===== config.mk =====
export PLATFORM = asap7
export DESIGN_NAME = vga_frame_fetch
export DESIGN_NICKNAME = d
export VERILOG_FILES = /design/src/rtl/vga_frame_fetch.sv
export SDC_FILE = /design/constraint.sdc
export NUM_CORES = 1
export LEC_CHECK = 0
export ABC_AREA = 0
export BUFFER_PORTS_ARGS = -buffer_cell BUFx4_ASAP7_75t_R
export CAP_MARGIN = 20
export CORE_ASPECT_RATIO = 0.7
export CORE_MARGIN = 1
export CORE_UTILIZATION = 32
export CORNER = WC
export CTS_CLUSTER_SIZE = 30
export DETAILED_ROUTE_END_ITERATION = 7
export PLACE_DENSITY = 0.57
export SLEW_MARGIN = 20
export SYNTH_ARGS = -nofsm -noshare
export SYNTH_HDL_FRONTEND = slang
export SYNTH_SLANG_ARGS = --single-unit

===== constraint.sdc =====
# times in ps, capacitances in fF
create_clock -name clk_vga -period 690 [get_ports clk_vga]
set_input_delay 138 -clock clk_vga [delete_from_list [all_inputs] [get_ports clk_vga]]
set_output_delay 138 -clock clk_vga [all_outputs]
set_load 2 [all_outputs]

===== src/rtl/vga_frame_fetch.sv =====
// -----------------------------------------------------------------------------
// vga_frame_fetch
//   Display-side fetch stage between the VGA timing generator and a column-major
//   frame buffer. The source image is upscaled SCALE x SCALE into a window that
//   starts at (H_OFFSET, V_OFFSET). One read address is produced per pixel using
//   incremental counters, so no multiplier is needed. The in-window flag is
//   delayed to line up with the RAM read latency and gates the registered RGB.
//
// Ports
//   clk_vga         in   1       pixel clock, sole clock
//   reset           in   1       synchronous, active-high
//   x_loc           in   11      current column, +1 per clock within a line
//   y_loc           in   11      current line
//   bram_read_addr  out  ADDR_W  frame-buffer read address (src_y + src_x*IMG_H)
//   bram_read_data  in   12      frame-buffer data {R[3:0],G[3:0],B[3:0]}
//   RED_out         out  4       registered red
//   GREEN_out       out  4       registered green
//   BLUE_out        out  4       registered blue
//   frame_start     out  1       one-cycle pulse after (x_loc,y_loc)==(0,0)
// -----------------------------------------------------------------------------
module vga_frame_fetch #(
  parameter int H_RES       = 1280,
  parameter int V_RES       = 1024,
  parameter int IMG_W       = 320,
  parameter int IMG_H       = 240,
  parameter int SCALE       = 4,
  parameter int H_OFFSET    = 0,
  parameter int V_OFFSET    = 32,
  parameter int RAM_LATENCY = 2,
  parameter int ADDR_W      = 18
) (
  input  logic              clk_vga,
  input  logic              reset,
  input  logic [10:0]       x_loc,
  input  logic [10:0]       y_loc,
  output logic [ADDR_W-1:0] bram_read_addr,
  input  logic [11:0]       bram_read_data,
  output logic [3:0]        RED_out,
  output logic [3:0]        GREEN_out,
  output logic [3:0]        BLUE_out,
  output logic              frame_start
);

  localparam int SUB_W   = (SCALE > 1) ? $clog2(SCALE) : 1;
  localparam int SRC_Y_W = (IMG_H > 1) ? $clog2(IMG_H) : 1;

  localparam logic [10:0] H_FIRST = 11'(H_OFFSET);
  localparam logic [10:0] H_SPAN  = 11'(IMG_W * SCALE - 1);
  localparam logic [10:0] H_LAST  = 11'(H_OFFSET + IMG_W * SCALE - 1);
  localparam logic [10:0] V_FIRST = 11'(V_OFFSET);
  localparam logic [10:0] V_SPAN  = 11'(IMG_H * SCALE - 1);

  localparam logic [SUB_W-1:0]   SUB_MAX   = SUB_W'(SCALE - 1);
  localparam logic [SRC_Y_W-1:0] SRC_Y_MAX = SRC_Y_W'(IMG_H - 1);
  localparam logic [ADDR_W-1:0]  COL_STEP  = ADDR_W'(IMG_H);
  localparam logic [ADDR_W-1:0]  ADDR_MAX  = ADDR_W'(IMG_W * IMG_H - 1);

  // Window decode. Offsetting by the window start lets an unsigned wrap-around
  // turn "below the start" into "far above the span", so each axis needs only
  // one comparison.
  logic [10:0] x_rel;
  logic [10:0] y_rel;
  logic        h_in;
  logic        v_in;
  logic        in_win;
  logic        line_end;

  assign x_rel    = x_loc - H_FIRST;
  assign y_rel    = y_loc - V_FIRST;
  assign h_in     = (x_rel <= H_SPAN);
  assign v_in     = (y_rel <= V_SPAN);
  assign in_win   = h_in && v_in;
  assign line_end = in_win && (x_loc == H_LAST);

  // Scan counters
  logic [SUB_W-1:0]   x_sub;
  logic [SUB_W-1:0]   y_sub;
  logic [ADDR_W-1:0]  col_base;
  logic [SRC_Y_W-1:0] src_y;

  // Address generation
  logic [ADDR_W:0]    addr_sum;
  logic [ADDR_W-1:0]  addr_next;

  assign addr_sum = {1'b0, col_base} + (ADDR_W + 1)'(src_y);

  // NOTE: every always_comb output gets a default first, so no path can leave
  // it unassigned and infer a latch.
  always_comb begin
    addr_next = '0;
    if (in_win) begin
      if (addr_sum > {1'b0, ADDR_MAX}) begin
        addr_next = ADDR_MAX;
      end else begin
        addr_next = addr_sum[ADDR_W-1:0];
      end
    end
  end

  // NOTE: sequential state uses non-blocking assignments so every register
  // samples pre-edge values regardless of statement order.
  always_ff @(posedge clk_vga) begin
    if (reset) begin
      x_sub    <= '0;
      col_base <= '0;
      y_sub    <= '0;
      src_y    <= '0;
    end else begin
      // Horizontal: cleared in blanking, so each line's window starts at column 0.
      if (!in_win) begin
        x_sub    <= '0;
        col_base <= '0;
      end else if (x_sub == SUB_MAX) begin
        x_sub    <= '0;
        col_base <= col_base + COL_STEP;
      end else begin
        x_sub <= x_sub + 1'b1;
      end

      // Vertical: advances once per line on the last window pixel.
      if (!v_in) begin
        y_sub <= '0;
        src_y <= '0;
      end else if (line_end) begin
        if (y_sub == SUB_MAX) begin
          y_sub <= '0;
          src_y <= (src_y == SRC_Y_MAX) ? '0 : src_y + 1'b1;
        end else begin
          y_sub <= y_sub + 1'b1;
        end
      end
    end
  end

  // Stage 0 lines up with the address register; stage RAM_LATENCY lines up
  // with valid read data.
  logic [RAM_LATENCY:0] win_pipe;

  always_ff @(posedge clk_vga) begin
    if (reset) begin
      // NOTE: the flag delay line is cleared on reset so a stale in-window flag
      // cannot release RGB before a fresh one has propagated.
      win_pipe       <= '0;
      bram_read_addr <= '0;
      RED_out        <= '0;
      GREEN_out      <= '0;
      BLUE_out       <= '0;
      frame_start    <= 1'b0;
    end else begin
      win_pipe       <= {win_pipe[RAM_LATENCY-1:0], in_win};
      bram_read_addr <= addr_next;
      frame_start    <= (x_loc == 11'd0) && (y_loc == 11'd0);
      if (win_pipe[RAM_LATENCY]) begin
        RED_out   <= bram_read_data[11:8];
        GREEN_out <= bram_read_data[7:4];
        BLUE_out  <= bram_read_data[3:0];
      end else begin
        RED_out   <= '0;
        GREEN_out <= '0;
        BLUE_out  <= '0;
      end
    end
  end

endmodule


Word-level counts from Yosys, hierarchy flattened
Cells that the tools add are included.
Widths: inputs -> output; s select.
{ "totals": {"regBits": 64, "latchBits": 0, "ramBits": 0, "romBits": 0, "output_inout_bits": 31, "elab_cells": 41, "n_memories": 0} }
{ "classes": {"add_sub_neg": 6, "multipliers": 0, "div_mod_pow": 0, "magnitude_cmp": 3, "n_eq_ne": 4, "shift": 0, "muxes": 3, "bitwise": 3, "n_reduce_logical": 11} }
{ "op_table": {"columns": ["op", "n"], "rows": [
  ["$logic_not 11->1", 2],
  ["$add 18x8->19", 1],
  ["$gt 19x17->1 const B", 1],
  ["$add 18x8->18 const B", 1],
  ["$mux 17", 1],
  ["$eq 11x11->1 const B", 1],
  ["$le 11x10->1 const B", 1],
  ["$le 11x11->1 const B", 1],
  ["$sub 11x6->11 const B", 1],
  ["$add 8x1->8 const B", 1],
  ["$eq 8x8->1 const B", 1],
  ["$mux 8", 1],
  ["$reduce_or 2->1", 3],
  ["$reduce_or 3->1", 2],
  ["$add 2x1->2 const B", 2],
  ["$eq 2x2->1 const B", 2],
  ["$logic_and 1x1->1", 3],
  ["$not 1->1", 3],
  ["$mux 2", 1],
  ["$reduce_and 2->1", 1]
]} }

Depth between registers and ports, before layout
{ "logic_depth": {"ltp_word": 5, "mapped_depth": 11} }

Least setup slack after synthesis
Ideal clock, no wire load.
{ "synth_path": {"kind": "register to register", "start": "reg col_base[4]", "end": "reg bram_read_addr[6]", "setup_time_ps": 29.0, "arrival_time_ps": 554.2, "slack_ps": 106.8, "stages_incl_launch_ff": 12, "path_buffers": 3, "period_less_slack_ps": 583.2, "path_cell_list": "DFFHQNx1 > OR2x2 > BUFx2 > FAx1 > INVx1 > OAI22x1 > OA21x2 > BUFx3 > AO21x1 > AO22x1 > BUFx3 > OA31x2"} }
{ "synth_via": {"elab_chain_len": 3} }
{ "synth_rtl": {"columns": ["element", "line_no", "rtl"], "rows": [
  ["start: declaration", "78", "logic [ADDR_W-1:0] col_base;"],
  ["start signal: assignment", "115", "col_base <= col_base + COL_STEP;"],
  ["$add 18x8->19 *", "85", "assign addr_sum = {1'b0, col_base} + (ADDR_W + 1)'(src_y);"],
  ["$gt 19x17->1", "92", "if (addr_sum > {1'b0, ADDR_MAX}) begin"],
  ["$mux 17 *", "92", null],
  ["end signal: assignment", "151", "bram_read_addr <= addr_next;"],
  ["end: declaration", "36", "output logic [ADDR_W-1:0] bram_read_addr,"]
]} }
Mark *: on every way between the ends. The rest lies on a longest branch, timed or not.
A chain may end at the register's enable or synchronous reset.

Final worst setup path
{ "layout_path": {"start": "reg src_y[4]", "end": "reg bram_read_addr[4]"} }
{ "layout_via": {"elab_chain_len": 3} }
{ "layout_rtl": {"columns": ["element", "line_no", "rtl"], "rows": [
  ["start: declaration", "79", "logic [SRC_Y_W-1:0] src_y;"],
  ["start signal: assignment", "127", "src_y <= (src_y == SRC_Y_MAX) ? '0 : src_y + 1'b1;"],
  ["$add 18x8->19 *", "85", null],
  ["$gt 19x17->1", "92", null],
  ["$mux 17 *", "92", null]
]} }
Marks and branches as above.

==> qor.yml <==
routing:
  routedWlPerCell_um: 1.63
  detail_route.first_pass.iterations: 4
  wl_um: 764
  avgViaCountPerCell: 6.17
  ant_nets: 0
  drcViolationCount: 0
  drt-initial-drc-count: 111
  vias: 2893
setup_path:
  r2r_slack_ps: 89
  slowest_delay_ps: 104
  critical_path_class: "reg -> reg"
  cp_cell_sequence: "OR2x2 -> FAx1 -> INVx1 -> OAI22x1 -> OA21x2 -> AO21x1 -> AO22x1 -> OA31x2"
  cp_slowest_cell: "DFFHQNx1"
  critPathLaunchType: "register"
  required_ps: 760
  critPathCaptureType: "register"
  crit_path_max_fanout: 12
  worstPathArrival_ps: 670
yosys:
  synth_area_um2: 44.0
  async_flop_share_pct: 0
  synth.distinct_cells: 36
  syn-instance-count: 334
  synth_area_per_cell_um2: 0.132
  ys_warn_count: 1
  synth-seq-cells: 60
  ys_seq_area_share_pct: 39.8
  synth-main-ff-cell: "DFFHQNx1"
  syn-num-nets: 371
pwr:
  peakVddDrop_mv: 0.947
  leakagePower_uw: 0.792
  power_uw: 164
  p_comb_share_pct: 5.2
  p_per_area_mw_per_mm2: 3070
  p_seq_share_pct: 49.8
  p_clk_share_pct: 44.9
  p_int_uw: 131
  switching_share_pct: 19.7
  netSwitchingPower_uw: 32.3
global_route:
  grt_overflow: 0
  grt_pass1_wl_um: 1290
  grt_max_degree: 20
  grt_usage_pct: 5.32
  grt_pass1_vias: 2826
clocking:
  clk_latency_ps: 91
  cts_sinks: 60
  ctsHoldBuffers: 0
  cts-resized-gates: 0
  cts_root_buffer: "BUFx4"
  clockBufferDepth: 2
  h-tree-depth: 3
  cts_tree: "built"
  clk_pin_slew_ps: 29
  post-cts-setup-buffers: 0
  cts_buffers: 9
layout:
  design_area_um2: 53.4
  n_antenna_cell: 0
  fillCellCount: 649
  fin_nets: 429
  fin_cells: 469
  area_delta_synth_final_pct: 21.5
  drive_above_1_share_pct: 46.1
floorplanning:
  ios: 67
  rows: 36
  start_util_pct: 32.4
  die_h_um: 11.8
  die_x_um: 16.0
  core-area_um2: 136
  dieArea_um2: 189
timing:
  min_period_ps: 601
  worst_pin_slew_ps: 172
  finalMaxSlewViolations: 0
  fin_tns_setup_ps: 0
  clock_skew_ps: 6.44
  fmax_mhz: 1670
  fin_crit_sh_pct: 87.0
  finalHoldViolCount: 0
  rsz0062_at_grt: "no"
  holdWs_ps: 71.6
  finalSetupViolations: 0
  relSlewSlack_pct: 46.2
job:
  cap_viol_max_count: 0
place:
  routabilityCongestion: 0.537
  dp.cells: 453
  place_area_um2: 51.3
  io_buffers: 66
  hpwlAfterDp_um: 604
run_status:
  status: "finished clean"
min_path:
  hp-class: "reg -> reg"
metrics by stage:
stage | util [%] | setup WS, ps
after floorplan | - | 107
final | 39.3 | 89.5
after detailed placement | 37.7 | 92.0
after global placement | 37.7 | 100
after CTS | 39.3 | 91.2
after global routing | 39.3 | 69.2
worst max-delay path, delay by kind of cell (launching register included):
family / cells / cell delay, ps
buffers and inverters: 1 / 45
AO/OA/AOI/OAI: 5 / 333
flip-flops: 1 / 104
adder cells (fa/ha/maj): 1 / 44
AND/OR/NAND/NOR: 1 / 52
cell usage after synthesis (8+ instances only):
cell type | instances | area, um^2
NAND2x1 | 15 | 1.31
NOR2x1 | 12 | 1.05
OA31x2 | 8 | 1.75
OA21x2 | 18 | 1.84
INVx1 | 51 | 2.23
OA211x2 | 9 | 1.05
DFFHQNx1 | 60 | 17.5
BUFx2 | 16 | 1.17
XNOR2x2 | 14 | 2.25
AND2x2 | 24 | 2.10
OR2x2 | 9 | 0.787
OR3x1 | 11 | 0.962
AND3x1 | 20 | 1.75
cell type report:
| class | count | area [um^2] | area share, % |
|---|---|---|---|
| tie cells | 1 | 0.0437 | 0.0819 |
| clock buffers | 15 | 2.07 | 3.87 |
| well taps | 72 | 2.10 | 3.93 |
| flip-flops and latches | 60 | 17.5 | 32.7 |
| inverters | 51 | 2.23 | 4.17 |
| repair buffers | 69 | 6.95 | 13.0 |
| multi-input cells | 200 | 22.5 | 42.0 |
| clock inverters | 1 | 0.0729 | 0.136 |
sequential cells by signal, indices dropped and copies added (netlist names):
name,count
bram_read_addr,18
RED_out,4
win_pipe,3
BLUE_out,4
col_base,14
frame_start,1
src_y,8
GREEN_out,4
x_sub,2
y_sub,2
worst paths after layout:
path	startpoint	to	depth (start not counted)
min	win_pipe[0]	win_pipe[1]	1
max	src_y[4]	bram_read_addr[4]	8
min reg2reg	win_pipe[0]	win_pipe[1]	1
max reg2reg	src_y[4]	bram_read_addr[4]	8
power groups by stage:
stage | clock, uW | combinational [uW] | sequential, uW
after floorplan | 0 | 3.06 | 84.8
after global placement | 0 | 8.54 | 84.8
after detailed placement | 0 | 8.63 | 84.8
after CTS | 74.8 | 8.65 | 81.7
after global routing | 78.2 | 9.02 | 81.6
final | 73.7 | 8.61 | 81.7
layer usage:
layer	wire length [um]	vias up	GRT usage (%)
M7	0	-	0
M5	59	0	3.39
M1	-	1221	-
M6	0	0	0
M3	320	121	8.58
M4	45	65	1.96
M2	338	1486	12.6
cell usage in the layout, fill, tap and decap left out, types with 7 or more instances in the layout:
master / count
OA211x2: 9
AND3x1: 20
OA31x2: 8
INVx1: 51
AO21x1: 7
OA21x2: 18
NAND2x1: 15
BUFx4: 75
AND2x2: 24
OR2x2: 9
OR3x1: 11
DFFHQNx1: 60
XNOR2x2: 14
NOR2x1: 12
logic make-up after synthesis:
| kind of cell | synth area share [%] |
|---|---|
| AOI/OAI and AO/OA | 16.8 |
| buffers and inverters | 9.05 |
| and+or+nand+nor | 25.7 |
| other | 0.0994 |
| DFF | 39.8 |
| xor gates and xnor gates | 6.93 |
| adders and majority gates | 1.66 |
Power figures use the tool's default switching activity.
